[src/rtl/spi_regslave_pkg.sv]
// spi_regslave_pkg
// Shared definitions for the AVR-facing SPI register slave: legal parameter
// ranges, the default register base, the phase-state encoding and a
// parameter-legality helper used by the top level.
// No ports (package).
// Related build macro: SPI_READBACK_EN (consumed by spi_regslave).

package spi_regslave_pkg;

    localparam int DATA_W_MIN      = 8;
    localparam int DATA_W_MAX      = 64;
    localparam int N_REGS_MIN      = 1;
    localparam int N_REGS_MAX      = 16;
    localparam int SYNC_STAGES_MIN = 2;

    localparam logic [7:0] BASE_ADDR_DEFAULT = 8'h40;

    // Phase of the SPI transaction, follows the synchronised chip-select level.
    typedef enum logic {
        PH_ADDR = 1'b0,
        PH_DATA = 1'b1
    } phase_e;

    // True when the parameter set describes a register map that fits the
    // 8-bit register-number space and a safe synchroniser depth.
    function automatic bit params_legal(input int data_w, input int n_regs,
                                        input logic [7:0] base, input int stages);
        return (data_w >= DATA_W_MIN) && (data_w <= DATA_W_MAX) &&
               (n_regs >= N_REGS_MIN) && (n_regs <= N_REGS_MAX) &&
               ((int'(base) + n_regs - 1) <= 255) &&
               (stages >= SYNC_STAGES_MIN);
    endfunction

endpackage

[src/rtl/spi_sync_edge.sv]
// spi_sync_edge
// Multi-flop synchroniser for one asynchronous SPI pin, followed by one extra
// flop so that rising and falling edges of the synchronised level can be
// reported as single-cycle pulses.
// Ports:
//   clk   in  system clock
//   rst_n in  asynchronous active-low reset (whole chain resets to RST_VAL)
//   d     in  asynchronous pin
//   level out synchronised level
//   rise  out one-cycle pulse on a synchronised 0->1 transition
//   fall  out one-cycle pulse on a synchronised 1->0 transition

module spi_sync_edge #(
    parameter int   STAGES  = 2,
    parameter logic RST_VAL = 1'b0
) (
    input  logic clk,
    input  logic rst_n,
    input  logic d,
    output logic level,
    output logic rise,
    output logic fall
);

    logic [STAGES-1:0] sync_r;
    logic              prev_r;

    // Synchroniser chain plus the edge-detect history stage.
    always_ff @(posedge clk or negedge rst_n) begin
        if (!rst_n) begin
            sync_r <= {STAGES{RST_VAL}};
            prev_r <= RST_VAL;
        end else begin
            sync_r <= {sync_r[STAGES-2:0], d};
            prev_r <= sync_r[STAGES-1];
        end
    end

    assign level = sync_r[STAGES-1];
    assign rise  = sync_r[STAGES-1] & ~prev_r;
    assign fall  = ~sync_r[STAGES-1] & prev_r;

endmodule

[src/rtl/spi_regslave.sv]
// spi_regslave
// SPI (mode 0) slave register file for the AVR. An 8-bit register number is
// shifted in LSB first while chip select is high; while chip select is low a
// DATA_W-bit data frame is exchanged. On the closing chip-select edge a frame
// of exactly DATA_W bits to a valid register is committed and strobed; any
// other non-zero length to a valid register sets a sticky frame error.
// Build macro SPI_READBACK_EN: when defined the data phase returns the
// committed register value instead of rd_in.
// Ports:
//   fclk      in  system clock
//   rst_n     in  asynchronous active-low reset
//   spics_n   in  SPI chip select (async)
//   spick     in  SPI clock (async)
//   spido     in  SPI MOSI (async)
//   spidi     out SPI MISO
//   status_in in  status byte returned during the address phase
//   rd_in     in  per-register read data, lane i at [i*DATA_W +: DATA_W]
//   wr_data   out committed register values, same lane layout
//   wr_stb    out one-cycle commit pulse per register
//   frame_err out sticky wrong-length flag
//   err_clr   in  synchronous clear of frame_err

module spi_regslave
    import spi_regslave_pkg::*;
#(
    parameter int         DATA_W      = 8,
    parameter int         N_REGS      = 4,
    parameter logic [7:0] BASE_ADDR   = BASE_ADDR_DEFAULT,
    parameter int         SYNC_STAGES = 2
) (
    input  logic                     fclk,
    input  logic                     rst_n,
    input  logic                     spics_n,
    input  logic                     spick,
    input  logic                     spido,
    output logic                     spidi,
    input  logic [7:0]               status_in,
    input  logic [N_REGS*DATA_W-1:0] rd_in,
    output logic [N_REGS*DATA_W-1:0] wr_data,
    output logic [N_REGS-1:0]        wr_stb,
    output logic                     frame_err,
    input  logic                     err_clr
);

    // Counter is sized for the widest legal register so it can hold DATA_W+1.
    localparam int              CNT_W    = $clog2(DATA_W_MAX + 2);
    localparam logic [CNT_W-1:0] CNT_FULL = CNT_W'(DATA_W);
    localparam logic [CNT_W-1:0] CNT_SAT  = CNT_W'(DATA_W + 1);
    // A misconfigured instance decodes no register and therefore never writes.
    localparam bit PARAMS_OK = params_legal(DATA_W, N_REGS, BASE_ADDR, SYNC_STAGES);

    logic cs_lvl_s, cs_rise_s, cs_fall_s;
    logic sck_lvl_s, sck_rise_s, sck_fall_s;
    logic [SYNC_STAGES-1:0] sdo_sync_r;
    logic sdo_s;

    phase_e state_r, state_nxt_s;

    logic [7:0]               regnum_r;
    logic [CNT_W-1:0]         bitcnt_r;
    logic [DATA_W-1:0]        shift_in_r;
    logic [DATA_W-1:0]        shift_out_r;
    logic [N_REGS*DATA_W-1:0] wr_data_r;
    logic [N_REGS-1:0]        commit_r;
    logic [N_REGS-1:0]        wr_stb_r;
    logic                     frame_err_r;

    logic [7:0]        off_s;
    logic              valid_s;
    logic [DATA_W-1:0] sel_data_s;
    logic              set_err_s;
    logic              unused_s;

    spi_sync_edge #(.STAGES(SYNC_STAGES), .RST_VAL(1'b1)) u_cs_sync (
        .clk   (fclk),
        .rst_n (rst_n),
        .d     (spics_n),
        .level (cs_lvl_s),
        .rise  (cs_rise_s),
        .fall  (cs_fall_s)
    );

    spi_sync_edge #(.STAGES(SYNC_STAGES), .RST_VAL(1'b0)) u_sck_sync (
        .clk   (fclk),
        .rst_n (rst_n),
        .d     (spick),
        .level (sck_lvl_s),
        .rise  (sck_rise_s),
        .fall  (sck_fall_s)
    );

    // MOSI needs only a level; same depth as SCK so it is aligned with sck_rise_s.
    always_ff @(posedge fclk or negedge rst_n) begin
        if (!rst_n) begin
            sdo_sync_r <= '0;
        end else begin
            sdo_sync_r <= {sdo_sync_r[SYNC_STAGES-2:0], spido};
        end
    end
    assign sdo_s = sdo_sync_r[SYNC_STAGES-1];

    // Phase state register.
    always_ff @(posedge fclk or negedge rst_n) begin
        if (!rst_n) begin
            state_r <= PH_ADDR;
        end else begin
            state_r <= state_nxt_s;
        end
    end

    // Phase next-state: CS high is the address phase, CS low the data phase.
    always_comb begin
        state_nxt_s = state_r;
        case (state_r)
            PH_ADDR: begin
                if (!cs_lvl_s) begin
                    state_nxt_s = PH_DATA;
                end else begin
                    state_nxt_s = PH_ADDR;
                end
            end
            PH_DATA: begin
                if (cs_lvl_s) begin
                    state_nxt_s = PH_ADDR;
                end else begin
                    state_nxt_s = PH_DATA;
                end
            end
            default: state_nxt_s = PH_ADDR;
        endcase
    end

    // Register decode; the offset is computed in 8 bits before comparison.
    always_comb begin
        off_s   = regnum_r - BASE_ADDR;
        valid_s = PARAMS_OK && (regnum_r >= BASE_ADDR) && (off_s < 8'(N_REGS));
    end

    // Data-phase source: selected register lane, or all ones for an unknown register.
    always_comb begin
        sel_data_s = {DATA_W{1'b1}};
        for (int i = 0; i < N_REGS; i++) begin
            if (valid_s && (off_s == 8'(i))) begin
`ifdef SPI_READBACK_EN
                sel_data_s = wr_data_r[i*DATA_W +: DATA_W];
`else
                sel_data_s = rd_in[i*DATA_W +: DATA_W];
`endif
            end else begin
                sel_data_s = sel_data_s;
            end
        end
    end

    // Wrong-length frame to a real register; length 0 is a legal read-only frame.
    always_comb begin
        set_err_s = cs_rise_s && valid_s &&
                    (bitcnt_r != {CNT_W{1'b0}}) && (bitcnt_r != CNT_FULL);
    end

    // Shift engine and commit. CS edges take priority over a coincident SCK edge.
    always_ff @(posedge fclk or negedge rst_n) begin
        if (!rst_n) begin
            regnum_r    <= 8'h00;
            bitcnt_r    <= '0;
            shift_in_r  <= '0;
            shift_out_r <= '0;
            wr_data_r   <= '0;
            commit_r    <= '0;
            wr_stb_r    <= '0;
        end else begin
            // Strobe trails the data update by one cycle.
            wr_stb_r <= commit_r;
            commit_r <= '0;
            if (cs_fall_s) begin
                shift_out_r <= sel_data_s;
                shift_in_r  <= '0;
                bitcnt_r    <= '0;
            end else if (cs_rise_s) begin
                shift_out_r <= DATA_W'(status_in);
                regnum_r    <= 8'h00;
                bitcnt_r    <= '0;
                if (valid_s && (bitcnt_r == CNT_FULL)) begin
                    for (int i = 0; i < N_REGS; i++) begin
                        if (off_s == 8'(i)) begin
                            wr_data_r[i*DATA_W +: DATA_W] <= shift_in_r;
                            commit_r[i]                   <= 1'b1;
                        end
                    end
                end
            end else if (sck_rise_s) begin
                shift_out_r <= {1'b0, shift_out_r[DATA_W-1:1]};
                if (state_r == PH_ADDR) begin
                    regnum_r <= {sdo_s, regnum_r[7:1]};
                end else begin
                    shift_in_r <= {sdo_s, shift_in_r[DATA_W-1:1]};
                    if (bitcnt_r != CNT_SAT) begin
                        bitcnt_r <= bitcnt_r + CNT_W'(1);
                    end
                end
            end
        end
    end

    // Sticky frame error; a new error in the clearing cycle wins.
    always_ff @(posedge fclk or negedge rst_n) begin
        if (!rst_n) begin
            frame_err_r <= 1'b0;
        end else if (set_err_s) begin
            frame_err_r <= 1'b1;
        end else if (err_clr) begin
            frame_err_r <= 1'b0;
        end
    end

`ifdef SPI_READBACK_EN
    assign unused_s = &{1'b0, sck_lvl_s, sck_fall_s, ^rd_in};
`else
    assign unused_s = &{1'b0, sck_lvl_s, sck_fall_s};
`endif

    assign spidi     = shift_out_r[0];
    assign wr_data   = wr_data_r;
    assign wr_stb    = wr_stb_r;
    assign frame_err = frame_err_r;

endmodule

[config.mk]
export PLATFORM = ihp-sg13g2
export DESIGN_NAME = spi_regslave
export DESIGN_NICKNAME = d
export VERILOG_FILES = /design/src/rtl/spi_regslave_pkg.sv /design/src/rtl/spi_sync_edge.sv /design/src/rtl/spi_regslave.sv
export SDC_FILE = /design/constraint.sdc
export NUM_CORES = 1
export LEC_CHECK = 0
export BUFFER_PORTS_ARGS = -buffer_cell sg13g2_buf_2
export CAP_MARGIN = 20
export CORE_ASPECT_RATIO = 0.6
export CORE_MARGIN = 20
export CORE_UTILIZATION = 54
export CTS_CLUSTER_SIZE = 8
export DETAILED_ROUTE_END_ITERATION = 10
export PLACE_DENSITY = 0.78
export SKIP_LAST_GASP = 1
export SLEW_MARGIN = 40
export SYNTH_ARGS = -nofsm -noshare
export SYNTH_HDL_FRONTEND = slang
export SYNTH_SLANG_ARGS = --single-unit
[constraint.sdc]
create_clock -name fclk -period 1.2 [get_ports fclk]
set_input_delay 0.18 -clock fclk [delete_from_list [all_inputs] [get_ports fclk]]
set_output_delay 0.18 -clock fclk [all_outputs]
set_load 0.03 [all_outputs]
[ihp-sg13g2_excerpts/config.mk]
# From ihp-sg13g2/config.mk (excerpt)
# A value set with ?= is a default, which the design's own settings replace.
export DONT_USE_CELLS += \
sg13g2_lgcp_1 \
sg13g2_sighold \
sg13g2_slgcp_1 \
sg13g2_dfrbp_2
export MIN_ROUTING_LAYER    ?= Metal2
export MAX_ROUTING_LAYER    ?= Metal5
[ihp-sg13g2_excerpts/tech.lef]
# From ihp-sg13g2/lef/sg13g2_tech.lef (excerpt)
LAYER Metal1
  TYPE ROUTING ;
  DIRECTION HORIZONTAL ;
  PITCH 0.42 ;
  WIDTH 0.16 ;
END Metal1
LAYER Metal2
  TYPE ROUTING ;
  DIRECTION VERTICAL ;
  PITCH 0.48 ;
  WIDTH 0.20 ;
END Metal2
LAYER Metal3
  TYPE ROUTING ;
  DIRECTION HORIZONTAL ;
  PITCH 0.42 ;
  WIDTH 0.20 ;
END Metal3
LAYER Metal4
  TYPE ROUTING ;
  DIRECTION VERTICAL ;
  PITCH 0.48 ;
  WIDTH 0.20 ;
END Metal4
LAYER Metal5
  TYPE ROUTING ;
  DIRECTION HORIZONTAL ;
  PITCH 0.42 ;
  WIDTH 0.20 ;
END Metal5
# From ihp-sg13g2/lef/sg13g2_stdcell.lef (excerpt)
SITE CoreSite
  CLASS CORE ;
  SIZE 0.48 BY 3.78 ;
END CoreSite
[ihp-sg13g2_excerpts/setRC.tcl]
# From ihp-sg13g2/setRC.tcl (excerpt)
# kohm/um and pF/um, for estimates until the routed wires are extracted.
set_layer_rc -layer Metal2 -resistance 2.53519E-03 -capacitance 1.69121E-04
set_layer_rc -layer Metal3 -resistance 1.54329E-03 -capacitance 1.82832E-04
set_layer_rc -layer Metal4 -resistance 6.31424E-04 -capacitance 1.66454E-04
set_layer_rc -layer Metal5 -resistance 6.84051E-04 -capacitance 8.57431E-05
set_wire_rc -signal -resistance 2.07259E-03 -capacitance 1.73072E-04
set_wire_rc -clock -resistance 2.48603E-03 -capacitance 1.44812E-04
[ihp-sg13g2_excerpts/cells.lib]
/* An excerpt, not the whole library; the values are those that the flow read. Cells: for some kinds
   of gate, the type with the most instances after synthesis (run 1). It also covers part of the
   worst setup path after synthesis (run 1). Delay tables are given for some arcs of that path, cut
   to the rows and columns near its slews and loads. Where several tables fit an arc's edges, the
   slowest sets its delay; tables that set no delay on this path are left out. Other cells,
   attributes and tables are omitted. */
/* ihp-sg13g2/lib/sg13g2_stdcell_typ_1p20V_25C.lib */
library (sg13g2_stdcell_typ_1p20V_25C) {
  delay_model : table_lookup;
  capacitive_load_unit (1,pf);
  leakage_power_unit : "1pW";
  time_unit : "1ns";
  voltage_unit : "1V";
  nom_temperature : 25;
  nom_voltage : 1.2;
  operating_conditions (sg13g2_stdcell_typ_1p20V_25C) {
    process : 1;
    temperature : 25;
    voltage : 1.2;
  }
  lu_table_template (TIMING_DELAY_7x7ds1) {
    variable_1 : input_net_transition;
    variable_2 : total_output_net_capacitance;
  }
  cell (sg13g2_a21oi_1) {
    area : 9.072;
    cell_leakage_power : 114.477;
    pin (Y) {
      direction : "output";
      function : "!((A1*A2)+B1)";
      max_capacitance : 0.3;
    }
    pin (A1) {
      direction : "input";
      capacitance : 0.00301392;
    }
    pin (A2) {
      direction : "input";
      capacitance : 0.00304949;
    }
    pin (B1) {
      direction : "input";
      capacitance : 0.00287829;
    }
  }
  cell (sg13g2_buf_4) {
    area : 14.5152;
    pin (X) {
      direction : "output";
      function : "A";
      max_capacitance : 1.2;
      timing () {
        related_pin : "A";
        timing_sense : positive_unate;
        timing_type : combinational;
        cell_fall (TIMING_DELAY_7x7ds1) {
          index_1 ("0.0186, 0.0966, 0.174");
          index_2 ("0.001, 0.0936");
          values ( \
            "0.0624446, 0.126646", \
            "0.0998451, 0.165055", \
            "0.124525, 0.191821" \
          );
        }
      }
    }
    pin (A) {
      direction : "input";
      capacitance : 0.00370215;
    }
  }
  cell (sg13g2_dfrbpq_1) {
    area : 48.9888;
    cell_leakage_power : 510.516;
    pin (Q) {
      direction : "output";
      function : "IQ";
      max_capacitance : 0.3;
      timing () {
        related_pin : "CLK";
        timing_sense : non_unate;
        timing_type : rising_edge;
        cell_fall (TIMING_DELAY_7x7ds1) {
          index_1 ("0.0186, 0.0966");
          index_2 ("0.001, 0.0234");
          values ( \
            "0.154285, 0.209118", \
            "0.191894, 0.246853" \
          );
        }
      }
    }
    pin (CLK) {
      direction : "input";
      capacitance : 0.00276968;
    }
    pin (D) {
      direction : "input";
      capacitance : 0.00141962;
    }
    pin (RESET_B) {
      direction : "input";
      capacitance : 0.00508666;
    }
    ff (IQ,IQN) {
      clear : "RESET_B'";
      clocked_on : "CLK";
      next_state : "D";
    }
  }
  cell (sg13g2_mux2_1) {
    area : 18.144;
    cell_leakage_power : 246.339;
    pin (X) {
      direction : "output";
      function : "(!S*A0)+(S*A1)";
      max_capacitance : 0.3;
      timing () {
        related_pin : "S";
        timing_sense : negative_unate;
        timing_type : combinational;
        when : "(A0 * !A1)";
        cell_rise (TIMING_DELAY_7x7ds1) {
          index_1 ("0.0186, 0.0966");
          index_2 ("0.001, 0.0234");
          values ( \
            "0.115562, 0.184804", \
            "0.148863, 0.218209" \
          );
        }
      }
    }
    pin (A0) {
      direction : "input";
      capacitance : 0.00278055;
    }
    pin (A1) {
      direction : "input";
      capacitance : 0.00288461;
    }
    pin (S) {
      direction : "input";
      capacitance : 0.00505031;
    }
  }
  cell (sg13g2_nand2b_2) {
    area : 14.5152;
    pin (Y) {
      direction : "output";
      function : "!(!A_N*B)";
      max_capacitance : 0.6;
      timing () {
        related_pin : "A_N";
        timing_sense : positive_unate;
        timing_type : combinational;
        cell_fall (TIMING_DELAY_7x7ds1) {
          index_1 ("0.0186, 0.0966, 0.174");
          index_2 ("0.001, 0.0468");
          values ( \
            "0.0842136, 0.188233", \
            "0.122387, 0.226631", \
            "0.148539, 0.254066" \
          );
        }
      }
    }
    pin (A_N) {
      direction : "input";
      capacitance : 0.00219968;
    }
    pin (B) {
      direction : "input";
      capacitance : 0.00561566;
    }
  }
  cell (sg13g2_nand4_1) {
    area : 10.8864;
    pin (Y) {
      direction : "output";
      function : "!(A*B*C*D)";
      max_capacitance : 0.3;
      timing () {
        related_pin : "D";
        timing_sense : negative_unate;
        timing_type : combinational;
        cell_fall (TIMING_DELAY_7x7ds1) {
          index_1 ("0.0966, 0.174");
          index_2 ("0.001, 0.0234");
          values ( \
            "0.108794, 0.289985", \
            "0.1265, 0.313436" \
          );
        }
      }
    }
    pin (A) {
      direction : "input";
      capacitance : 0.00287103;
    }
    pin (B) {
      direction : "input";
      capacitance : 0.00301034;
    }
    pin (C) {
      direction : "input";
      capacitance : 0.00302907;
    }
    pin (D) {
      direction : "input";
      capacitance : 0.00299934;
    }
  }
  cell (sg13g2_nor4_2) {
    area : 21.7728;
    pin (Y) {
      direction : "output";
      function : "!(A+B+C+D)";
      max_capacitance : 0.6;
      timing () {
        related_pin : "C";
        timing_sense : negative_unate;
        timing_type : combinational;
        cell_rise (TIMING_DELAY_7x7ds1) {
          index_1 ("0.0186, 0.0966");
          index_2 ("0.001, 0.0468");
          values ( \
            "0.0914896, 0.366506", \
            "0.115165, 0.392629" \
          );
        }
      }
    }
    pin (A) {
      direction : "input";
      capacitance : 0.00575888;
    }
    pin (B) {
      direction : "input";
      capacitance : 0.00571716;
    }
    pin (C) {
      direction : "input";
      capacitance : 0.00567206;
    }
    pin (D) {
      direction : "input";
      capacitance : 0.00553397;
    }
  }
}
; Word level (Yosys, flattened, before mapping)
; Cells that the tools add are included.
; W data, S select, Z words.
[word_totals]
ff_bits = 81
latch_bits = 0
ram_bits = 0
rom_bits = 0
inputBits = 46
output_inout_bits = 38
word_cells = 90
memories = 0
[classes]
addsub = 2
multipliers = 0
div = 0
order_cmp = 2
n_eq_ne = 8
n_shift = 0
muxes = 29
n_bitwise = 7
n_reduce_logical = 25
[op_table]
columns = op, n
row1 = $mux W8, 14
row2 = $mux W7, 5
row3 = $eq A8 B2 Y1 const B, 2
row4 = $reduce_and A4 Y1, 4
row5 = $ne A7 B4 Y1 const B, 2
row6 = $mux W4, 3
row7 = $logic_and A1 B1 Y1, 9
row8 = $reduce_and A3 Y1, 3
row9 = $reduce_bool A3 Y1, 3
row10 = $eq A8 B1 Y1 const B, 1
row11 = $ge A8 B7 Y1 const B, 1
row12 = $logic_not A8 Y1, 1
row13 = $lt A8 B3 Y1 const B, 1
row14 = $reduce_bool A2 Y1, 4
row15 = $sub A8 B7 Y8 const B, 1
row16 = $add A7 B1 Y7 const B, 1
row17 = $eq A7 B4 Y1 const B, 1
row18 = $mux W1, 7
row19 = $reduce_bool A7 Y1, 1
row20 = $not A1 Y1, 4
row21 = $and A1 B1 Y1, 3
row22 = $ne A2 B1 Y1 const B, 1
row23 = $ne A2 B2 Y1 const B, 1

; Depth between registers and ports, before layout
; Gate-level depths: netlist (run 1).
[logic_depth]
word_depth = 9
depth_mapped = 7

; By module
; Synthesis (run 1) repeated with hierarchy kept, for this count alone.
[hier_totals]
hier_cells = 304
hier_area_um2 = 6513.5
[modules_own_cells]
columns = module, instances, cells_each, area_each_um2, seq_area_each_um2
row1 = spi_regslave, 1, 292, 6165.1, 3674.2
row2 = spi_sync_edge at u_cs_sync, 1, 7, 183.3, 147.0
row3 = spi_sync_edge at u_sck_sync, 1, 5, 165.1, 147.0

; Least setup slack after synthesis (run 1)
; No wires, ideal clock.
[synth_path]
path_type = reg2reg
start = register u_cs_sync.sync_r[1]
end = register wr_data_r[16], in the netlist wr_data[16]
arrival_ns = 0.936
required_ns = 1.081
setup_slack_ns = 0.145
path_stages_with_launch = 7
path_buffers = 2
synth_period_minus_slack_ns = 1.055
cell_sequence = dfrbpq_1 > buf_8 > nand2b_2 > nor4_2 > nand4_1 > buf_4 > mux2_1
[synth_via]
elab_chain_len = 4
word_cells_on_any_way = 5
[synth_rtl]
columns = element, line
row1 = from (decl), spi_sync_edge.sv:25  ; logic [STAGES-1:0] sync_r;
row2 = from (signal assigned), spi_sync_edge.sv:31  ; sync_r <= {STAGES{RST_VAL}};
row3 = from (signal assigned), spi_sync_edge.sv:34  ; sync_r <= {sync_r[STAGES-2:0], d};
row4 = $not A1 Y1, spi_sync_edge.sv:41  ; assign fall = ~sync_r[STAGES-1] & prev_r;
row5 = $and A1 B1 Y1, spi_sync_edge.sv:41
row6 = $not A1 Y1 (no source line), --
row7 = $reduce_and A4 Y1 (no source line) *, --
row8 = "to (signal, indexed assignment)", spi_regslave.sv:186  ; wr_data_r[i*DATA_W +: DATA_W] <= shift_in_r;
row9 = to (decl), spi_regslave.sv:63  ; logic [N_REGS*DATA_W-1:0] wr_data_r;
; Every way passes the cells marked *; elsewhere a longest branch is shown, timed or not.
; A chain may end at the register's enable or synchronous reset.

; Worst setup path in the final report (run 1)
[layout_path]
start = register regnum_r[4]
end = register wr_data_r[20], in the netlist wr_data[20]
[layout_via]
elab_chain_len = 5
word_cells_on_any_way = 7
[layout_rtl]
columns = element, line
row1 = from (decl), spi_regslave.sv:59  ; logic [7:0] regnum_r;
row2 = from (signal assigned), spi_regslave.sv:194  ; regnum_r <= {sdo_s, regnum_r[7:1]};
row3 = $sub A8 B7 Y8, spi_regslave.sv:135  ; off_s = regnum_r - BASE_ADDR;
row4 = $lt A8 B3 Y1, spi_regslave.sv:136  ; valid_s = PARAMS_OK && (regnum_r >= BASE_ADDR) && (off_s < 8'(N_REGS));
row5 = $logic_and A1 B1 Y1, spi_regslave.sv:136
row6 = $logic_and A1 B1 Y1, spi_regslave.sv:183  ; if (valid_s && (bitcnt_r == CNT_FULL)) begin
row7 = $reduce_and A4 Y1 (no source line) *, --
; Marks and branches as above.

; Cells and area after synthesis (run 1), for the excerpt's cell types
[synth_cell_usage]
columns = lib_cell, n, total_area_um2
row1 = dfrbpq_1, 81, 3968.1
row2 = mux2_1, 42, 762.0
row3 = a21oi_1, 25, 226.8
row4 = buf_4, 4, 58.1
row5 = nand4_1, 4, 43.5
row6 = nor4_2, 2, 43.5
row7 = nand2b_2, 1, 14.5
row8 = types not in the excerpt (20), 147, 1516.8
row9 = all cells, 306, 6633.4

; Worst setup path after synthesis (run 1), arc by arc
; No wires, ideal clock.
[synth_launch]
path_type = reg2reg
launch_clock_arrival_ns = 0.0000
[synth_arcs]
columns = lib_cell, arc, edge_in_out, in_slew_ns, fanout, output_load_pF, arc_delay_ns
row1 = dfrbpq_1, CLK->Q, rise->fall, 0.0000, 3, 0.0113, 0.1705
row2 = buf_8, A->X, fall->fall, 0.0440, 9, 0.0237, 0.0832
row3 = nand2b_2, A_N->Y, fall->fall, 0.0253, 3, 0.0115, 0.1114
row4 = nor4_2, C->Y, fall->rise, 0.0546, 4, 0.0125, 0.1717
row5 = nand4_1, D->Y, rise->fall, 0.1687, 1, 0.0036, 0.1465
row6 = buf_4, A->X, fall->fall, 0.0895, 8, 0.0400, 0.1239
row7 = mux2_1, S->X, fall->rise, 0.0465, 1, 0.0014, 0.1288
[synth_capture]
arrival_ns = 0.9358
required_ns = 1.0806
setup_slack_ns = 0.1448

==> results of run 1 <==
## cells by family after synthesis
kind of cell              after synthesis  synth area share
muxes                                  49             0.155
buffers and inverters                  42            0.0476
xor gates and xnor gates                5            0.0109
DFF                                    81             0.598
AOI/OAI and AO/OA                      45            0.0744
and+or+nand+nor                        84             0.114
## flip-flops by register name, indices dropped and copies added (netlist names)
name	cells
shift_out_r	8
sdo_sync_r	2
u_cs_sync.prev_r	1
commit_r	4
regnum_r	8
u_cs_sync.sync_r	2
frame_err	1
bitcnt_r	7
wr_data	32
wr_stb	4
state_r	1
u_sck_sync.prev_r	1
shift_in_r	8
u_sck_sync.sync_r	2
## power by group
group / internal [uW] / switching, uW
clock: 2030 / 884
combinational: 134 / 143
sequential: 3700 / 17.5
## layer usage
metal,vias to the layer above,GRT usage
Metal1,1424,-
Metal2,1264,0.190
Metal3,49,0.124
Metal4,0,0
Metal5,-,0
## metrics by stage
| stage | power (uW) | worst slack [ps] |
|---|---|---|
| floorplan | 3870 | 145 |
| CTS | 6940 | 6.25 |
| finish | 6910 | 58.0 |
| global route | 7070 | -15.5 |
| detailed placement | 4010 | -2.43 |
| global placement | 4000 | 57.4 |
## worst max-delay path: stages, from the launching register on
cell and delay, ps:
dfrbpq_2 180, or2_1 130, nor4_2 220, nand4_1 180
buf_4 150, mux2_1 160
## cell type report
class	instances	area, um2	area share
repair buffers	135	1280	0.149
clock inverters	15	81.6	0.00952
inverters	24	131	0.0152
multi-input cells	183	2360	0.275
clock buffers	17	749	0.0873
flip-flops and latches	81	3980	0.464
## synthesized netlist by cell type
master | instances | share of area
nor3_1 | 7 | 0.0096
nand4_1 | 4 | 0.0066
nor4_2 | 2 | 0.0066
mux2_1 | 42 | 0.11
a21oi_1 | 25 | 0.034
buf_8 | 1 | 0.0036
nor2_1 | 18 | 0.020
and4_1 | 1 | 0.0022
buf_2 | 5 | 0.0068
a21o_1 | 10 | 0.019
xnor2_1 | 5 | 0.011
nand2_1 | 25 | 0.027
nor3_2 | 2 | 0.0049
nand2b_1 | 10 | 0.014
a221oi_1 | 9 | 0.020
or2_1 | 3 | 0.0041
buf_1 | 8 | 0.0088
dfrbpq_1 | 81 | 0.60
nand3b_1 | 2 | 0.0038
o21ai_1 | 1 | 0.0014
nand2b_2 | 1 | 0.0022
nor4_1 | 3 | 0.0049
nand3_1 | 3 | 0.0041
mux4_1 | 7 | 0.040
inv_1 | 24 | 0.020
buf_4 | 4 | 0.0088
nor2b_1 | 3 | 0.0041
## worst max-delay path by stage
stage / cells after the start / endpoint / start / slack, ps
floorplan: 6 / wr_data[16]$_DFFE_PN0P_ / u_cs_sync.sync_r[1]$_DFF_PN1_ / 140
global placement: 5 / wr_data[2]$_DFFE_PN0P_ / bitcnt_r[4]$_DFFE_PN0P_ / 60
detailed placement: 5 / wr_data[7]$_DFFE_PN0P_ / bitcnt_r[4]$_DFFE_PN0P_ / -2
CTS: 5 / shift_out_r[6]$_DFFE_PN0P_ / u_cs_sync.sync_r[1]$_DFF_PN1_ / 6
global route: 5 / wr_data[17]$_DFFE_PN0P_ / bitcnt_r[1]$_DFFE_PN0P_ / -20
finish: 5 / wr_data[20]$_DFFE_PN0P_ / regnum_r[4]$_DFFE_PN0P_ / 60
## timing repair
item,CTS,global route
resized for setup,4,9
setup buffers,0,7
endpoints found under the setup margin,24,43
endpoints found under the hold margin,3,0
hold buffers,3,0
pin swaps,0,8
cloned,0,0
==> run_results.csv, run 1 <==
group,metric,value,unit
synthesis,syn_avg_cell_area,21.7,um2
setup_path,reg2reg_depth,5,
synthesis,ys_ff_latch,81,
min_path,hold_class,"primary input to flip-flop",
clock_tree,clkLatencyLatePin,300,ps
placed_design,placed_area,7590,um2
finish,final_util,0.724,
clock_tree,htreeDepth,4,
placed_design,hpwl,9.67,mm
finish,layout_commonest_cell,"buf_2",
finish,fin_cells,455,
grt,grt_max_degree,17,
finish,fillCellCount,472,
timing,hold_ws,70.3,ps
setup_path,path_max_fanout,8,
clock_tree,tritoncts,"built",
routing,wl_metal2,6.59,mm
floorplanning,nWellTaps,0,
synthesis,mappedNetlistNets,352,
clock_tree,cts-root-buf,"buf_8",
routing,wl_metal4,242,um
clock_tree,clockBufferDepth,2,
setup_path,r2r_slack,60,ps
routing,vias,2737,
timing,finClkSkew,10.0,ps
synthesis,yosysSeqAreaShare,0.598,
grt,grt.overflow.total,0,
setup_path,worstReg2RegStart,"regnum_r[4]$_DFFE_PN0P_",
setup_path,critPathKind,"flip-flop to flip-flop",
synthesis,yosysWarnings,1,
routing,wl_metal3,6.05,mm
routing,via_per_inst,6.02,
floorplanning,fp-row-count,22,
grt,grt_pass1_wl,19.9,mm
finish,final_area,8580,um2
synthesis,syn_inst,306,
min_path,hold_end,"shift_out_r[7]$_DFFE_PN0P_",
grt,antenna_found_initial,0,
routing,dr.pass1.iters,4,
synthesis,netlist_area,6630,um2
clock_tree,cts.reportedPaths.clkPinSlew,30,ps
timing,setup_tns,0,ps
run,maxCapViolations,0,
clock_tree,cts_buffers,17,
power_and_ir_drop,ir_worst_vdd,8240,uV
floorplanning,core,11900,um2
setup_path,endpoint_kind,"flip-flop",
timing,timing.final.crit_share,0.952,
routing,postRouteAntennaNets,0,
floorplanning,start_util,0.560,
finish,num_antenna_cells,0,
floorplanning,die_area,23000,um2
finish,mostFrequentLayoutCells,"88 x buf_2, 74 x dfrbpq_1, 42 x mux2_1",
timing,fmaxAchievable,876,MHz
setup_path,crit_arrival,1310,ps
timing,period_minus_slack,1140,ps
routing,highest_layer,"Metal4",
routing,routed_wirelength,12.9,mm
finish,syn_to_final_growth,29.3,%
power_and_ir_drop,p_per_area,805,nW/um2
routing,drt_iter0_markers,142,
min_path,hold_depth,3,
floorplanning,die_w,183,um
grt,grt_pass1_vias,2896,
timing,hold_violations,0,
routing,post-route-drc-count,0,
grt,grt_usage,0.0764,
clock_tree,cts_num_sinks,81,
timing,slew-limit-headroom,0.898,
timing,setup_viol,0,
setup_path,crit_required,1370,ps
min_path,min_from,"status_in[7]",
routing,wl_per_cell,28.3,um
timing,drv_fanout,1,
placed_design,io_buffers,83,
finish,drive_gt1_frac,0.284,
status,status,"finished, violations left",
status,failed_checks,"fanout limit",
timing,drv_slew,0,
placed_design,place_congestion,0.559,
synthesis,synth.lib_cells_used.distinct,27,
timing,worstMarginPinSlew,256,ps
power_and_ir_drop,p_leak,0.281,uW
floorplanning,io_pins,84,
placed_design,dp_cells,413,
floorplanning,die_y,126,um
finish,nNetsFinal,488,
setup_path,start_kind,"flip-flop",
setup_path,r2r_end,"wr_data[20]$_DFFE_PN0P_",
Note: power is estimated with default switching activity, not from simulation.
==> run 2, diff against run 1 <==
Settings changed: CORE_MARGIN 20 to unset.
==> run 2 against run 1 <==
- the flow still finishes with violations (fanout limit)
- sequential cell count is the same
- non-clock buffer count shrank 6
- register-to-register slack is essentially flat
- critical path type unchanged
==> run_results.csv, run 2 (synthesis results as in run 1) <==
group,metric,value,unit
status,status,"finished, violations left",
status,failed_checks,"fanout limit",
floorplanning,start_util,0.560,
placed_design,hpwl,9.39,mm
min_path,min_from,"err_clr",
finish,layout_commonest_cell,"buf_2",
setup_path,critPathBufInv,1,
clock_tree,cts_buffers,17,
placed_design,io_buffers,83,
timing,worstMarginPinSlew,273,ps
finish,num_antenna_cells,0,
clock_tree,cts.reportedPaths.clkPinSlew,30,ps
timing,setup_viol,0,
timing,setup_ws,59.5,ps
finish,final_util,0.716,
routing,wl_metal2,6.31,mm
routing,via_per_inst,5.89,
routing,post-route-drc-count,0,
finish,syn_to_final_growth,28.0,%
min_path,hold_class,"primary input to flip-flop",
setup_path,crit_path_start,"bitcnt_r[2]$_DFFE_PN0P_",
finish,final_area,8490,um2
routing,routed_wirelength,12.4,mm
floorplanning,die_area,21500,um2
setup_path,crit_arrival,1320,ps
finish,nNetsFinal,482,
clock_tree,clockBufferDepth,2,
floorplanning,die_w,178,um
routing,wl_metal3,5.97,mm
finish,fillCellCount,487,
setup_path,endpoint_kind,"flip-flop",
power_and_ir_drop,ir_worst_vdd,9650,uV
clock_tree,cts_num_sinks,81,
grt,grt_pass1_wl,19.3,mm
grt,antenna_found_initial,0,
run,maxCapViolations,0,
placed_design,place_congestion,0.483,
setup_path,slowest_stage,"and4_2",
clock_tree,htreeDepth,4,
timing,period_minus_slack,1140,ps
finish,mostFrequentLayoutCells,"92 x buf_2, 78 x dfrbpq_1, 42 x mux2_1",
min_path,hold_end,"frame_err$_DFFE_PN0P_",
setup_path,cp_cell_sequence,"nor2_1 > and4_2 > nand4_1 > buf_2 > mux2_1",
setup_path,r2r_end,"wr_data[2]$_DFFE_PN0P_",
timing,slew-limit-headroom,0.891,
grt,grt_usage,0.0798,
finish,seq_area,3970,um2
finish,multi_input_area,2360,um2
setup_path,path_max_fanout,8,
min_path,hold_depth,3,
setup_path,reg2reg_depth,5,
grt,grt_pass1_vias,2912,
floorplanning,core,11900,um2
grt,grt_max_degree,17,
placed_design,placed_area,7550,um2
setup_path,start_kind,"flip-flop",
timing,drv_slew,0,
power_and_ir_drop,p_per_area,812,nW/um2
setup_path,worstReg2RegStart,"bitcnt_r[2]$_DFFE_PN0P_",
clock_tree,cts-root-buf,"buf_8",
setup_path,max_stage_delay,250,ps
clock_tree,tritoncts,"built",
setup_path,crit_required,1380,ps
grt,grt.overflow.total,0,
routing,drt_iter0_markers,93,
placed_design,dp_slack,-20.8,ps
timing,timing.final.crit_share,0.950,
routing,wl_per_cell,27.6,um
setup_path,critPathKind,"flip-flop to flip-flop",
routing,vias,2646,
finish,drive_gt1_frac,0.278,
finish,largest_register_ff_count,32,
setup_path,path_delay_family,"simple AND/OR/NAND/NOR gates",
floorplanning,io_pins,84,
floorplanning,fp-row-count,22,
timing,hold_violations,0,
timing,fmaxAchievable,877,MHz
floorplanning,nWellTaps,0,
timing,finClkSkew,12.5,ps
floorplanning,die_y,121,um
routing,wl_metal4,96,um
power_and_ir_drop,p_leak,0.283,uW
routing,postRouteAntennaNets,0,
timing,drv_fanout,1,
setup_path,r2r_slack,60,ps
routing,dr.pass1.iters,4,
clock_tree,clkLatencyLatePin,300,ps
## run 2: timing repair
action                                 in CTS  in global routing
pin swaps                                   0                  5
hold buffers                                3                  0
setup endpoints to repair                   9                 33
endpoints found under the hold margin       3                  0
setup buffers                               0                  4
cloned                                      0                  0
resized for setup                           2                  7
## run 2: metal layers
| metal | GRT usage | share of wire |
|---|---|---|
| Metal2 | 0.184 | 0.51 |
| Metal3 | 0.140 | 0.48 |
| Metal4 | 0 | 0.0078 |
| Metal5 | 0 | 0 |
## run 2: how the worst max path moves through the flow
stage	end	slack (ps)	cells past startpoint
after global placement	wr_data[30]$_DFFE_PN0P_	70	5
after CTS	wr_data[28]$_DFFE_PN0P_	10	5
after global routing	commit_r[0]$_DFF_PN0_	-2	5
after detailed placement	wr_data[20]$_DFFE_PN0P_	-20	5
final	wr_data[2]$_DFFE_PN0P_	60	5
after floorplan	wr_data[16]$_DFFE_PN0P_	140	6
## run 2: final cells by class
type                    instances  share of cell area
multi-input cells             183               0.278
flip-flops and latches         81               0.468
clock inverters                15             0.00961
repair buffers                129               0.141
inverters                      24              0.0154
clock buffers                  17              0.0882
## run 2: report_power, final
group          internal (uW)  switching, uW
Clock                   2030            888
Sequential              3700           16.5
Combinational            129            138
Total                   5860           1040
## run 2: worst min-delay path: stages
cell	delay, ps
buf_2	50
nor2b_1	30
a21o_1	70
## run 2: metrics by stage
| stage | power (uW) | instances | hold WS [ps] | setup TNS (ps) |
|---|---|---|---|---|
| after floorplan | 3870 | 306 | 184 | 0 |
| after global placement | 3990 | 410 | 184 | 0 |
| after detailed placement | 4000 | 410 | 184 | -114 |
| after CTS | 6930 | 445 | 62.2 | 0 |
| after global routing | 7070 | 449 | 82.8 | -1.65 |
| final | 6900 | 449 | 74.3 | 0 |
==> run 3, diff against run 2 <==
Settings changed: CELL_PAD_IN_SITES_DETAIL_PLACEMENT set to 2, CELL_PAD_IN_SITES_GLOBAL_PLACEMENT set to 2, CORE_UTILIZATION 54 to 38.
==> run 3 against run 2 <==
- the flow finishes with violations (fanout limit, setup timing)
- critical path depth grew 1
- design area grew 0.94%
- first-iteration DRC count grew 78%
- critical endpoint is now shift_out_r[7]$_DFFE_PN0P_
- largest cell class unchanged
==> run_results.csv, run 3 (synthesis results as in run 1) <==
group,metric,value,unit
routing,wl_metal4,86,um
clock_tree,htreeDepth,4,
finish,num_antenna_cells,0,
floorplanning,die_y,137,um
power_and_ir_drop,switching_power,1110,uW
placed_design,dp_slack,-33.6,ps
timing,worstMarginPinSlew,276,ps
finish,drive_gt1_frac,0.281,
clock_tree,cts_buffers,17,
power_and_ir_drop,switching_share,0.159,
grt,grt.overflow.total,0,
timing,finClkSkew,6.85,ps
finish,final_util,0.513,
setup_path,worstReg2RegStart,"u_cs_sync.sync_r[1]$_DFF_PN1_",
routing,wl_metal2,8.38,mm
setup_path,reg2reg_depth,6,
grt,grt_pass1_wl,23.9,mm
grt,grt_pass1_vias,3172,
power_and_ir_drop,ir_worst_vdd,11100,uV
routing,wl_metal3,7.45,mm
setup_path,critPathKind,"flip-flop to flip-flop",
floorplanning,die_w,206,um
routing,postRouteAntennaNets,0,
placed_design,place_congestion,0.481,
clock_tree,cts_num_sinks,81,
routing,post-route-drc-count,0,
setup_path,r2r_slack,-40,ps
setup_path,path_max_fanout,7,
timing,hold_violations,0,
timing,drv_fanout,1,
power_and_ir_drop,finalPower,6970,uW
finish,largest_register_ff_count,32,
routing,dr.pass1.iters,4,
min_path,min_from,"err_clr",
clock_tree,clkLatencyLatePin,290,ps
grt,grt_max_degree,17,
routing,wl_per_cell,34.7,um
setup_path,start_kind,"flip-flop",
setup_path,endpoint_kind,"flip-flop",
grt,antenna_found_initial,0,
finish,syn_to_final_growth,29.2,%
floorplanning,fp-row-count,26,
min_path,hold_depth,3,
min_path,hold_class,"primary input to flip-flop",
timing,timing.final.crit_share,1.03,
floorplanning,start_util,0.397,
setup_path,r2r_end,"shift_out_r[7]$_DFFE_PN0P_",
setup_path,crit_required,1330,ps
timing,period_minus_slack,1240,ps
power_and_ir_drop,p_comb_frac,0.041,
routing,drt_iter0_markers,166,
timing,setup_viol,1,
power_and_ir_drop,p_leak,0.562,uW
floorplanning,io_pins,84,
routing,vias,2844,
power_and_ir_drop,intPower,5860,uW
routing,via_per_inst,6.20,
timing,setup_ws,-40.2,ps
min_path,hold_end,"frame_err$_DFFE_PN0P_",
status,status,"finished, violations left",
floorplanning,die_area,28200,um2
placed_design,hpwl,11.6,mm
timing,fmaxAchievable,806,MHz
power_and_ir_drop,p_per_area,813,nW/um2
placed_design,io_buffers,83,
finish,nNetsFinal,492,
finish,mostFrequentLayoutCells,"89 x buf_2, 76 x dfrbpq_1, 42 x mux2_1",
clock_tree,cts.reportedPaths.clkPinSlew,30,ps
setup_path,crit_arrival,1370,ps
run,maxCapViolations,0,
clock_tree,cts-root-buf,"buf_8",
grt,grt_usage,0.0752,
timing,rsz0062_at_grt,"true",
timing,slew-limit-headroom,0.890,
floorplanning,nWellTaps,0,
power_and_ir_drop,seq_power_share,0.533,
clock_tree,tritoncts,"built",
status,failed_checks,"fanout limit, setup timing",
finish,layout_commonest_cell,"buf_2",
power_and_ir_drop,power_frac_clock,0.426,
timing,drv_slew,0,
clock_tree,clockBufferDepth,2,
floorplanning,core,16700,um2
timing,hold_ws,74.9,ps
routing,routed_wirelength,15.9,mm
==> run 3: power by group through the flow <==
| stage | registers, uW | logic [uW] | clock network (uW) |
|---|---|---|---|
| floorplan | 3740 | 128 | 0 |
| global placement | 3740 | 260 | 0 |
| detailed placement | 3750 | 271 | 0 |
| CTS | 3710 | 281 | 3000 |
| global route | 3720 | 315 | 3120 |
| finish | 3720 | 285 | 2970 |
==> run 3: metal layers <==
metal   vias to the layer above  track usage  part of all wire
Metal5                        -            0            0.0016
Metal4                        2            0            0.0054
Metal3                       18        0.128              0.47
Metal2                     1384        0.177              0.53
Metal1                     1440            -                 -
==> run 3: final cells by class <==
type                    instances  area, um2
fillers                       987       8130
clock buffers                  17        749
clock inverters                15       81.6
multi-input cells             183       2380
flip-flops and latches         81       3980
inverters                      24        131
repair buffers                139       1260
==> run 3: repair_timing <==
| item | in CTS | in global routing |
|---|---|---|
| setup buffers | 0 | 3 |
| endpoints found under the setup margin | 35 | 41 |
| resized for setup | 6 | 10 |
| endpoints found under the hold margin | 3 | 0 |
| pin swaps | 1 | 7 |
| hold buffers | 3 | 0 |
==> run 3: critical path, stage by stage (launching register included) <==
cell and delay [ps]:
dfrbpq_1 190, buf_1 130, inv_1 120, buf_1 160, nor2_1 110, a221oi_1 130
a221oi_1 230
==> run 3: through the flow <==
stage	instance area (um2)	cells	TNS, ps
after floorplan	6630	306	0
after global placement	7610	421	0
after detailed placement	7610	421	-56.3
after CTS	8530	456	0
after global routing	8570	459	-383
final	8570	459	-40.2
==> run 3: worst max path at each step <==
stage / startpoint / cells past startpoint / slack, ps / endpoint
global placement: regnum_r[7]$_DFFE_PN0P_ / 5 / 3 / commit_r[1]$_DFF_PN0_
finish: u_cs_sync.sync_r[1]$_DFF_PN1_ / 6 / -40 / shift_out_r[7]$_DFFE_PN0P_
global route: u_cs_sync.sync_r[1]$_DFF_PN1_ / 6 / -110 / shift_out_r[7]$_DFFE_PN0P_
floorplan: u_cs_sync.sync_r[1]$_DFF_PN1_ / 6 / 140 / wr_data[16]$_DFFE_PN0P_
detailed placement: regnum_r[7]$_DFFE_PN0P_ / 5 / -30 / commit_r[1]$_DFF_PN0_
CTS: regnum_r[7]$_DFFE_PN0P_ / 5 / 7 / commit_r[1]$_DFF_PN0_
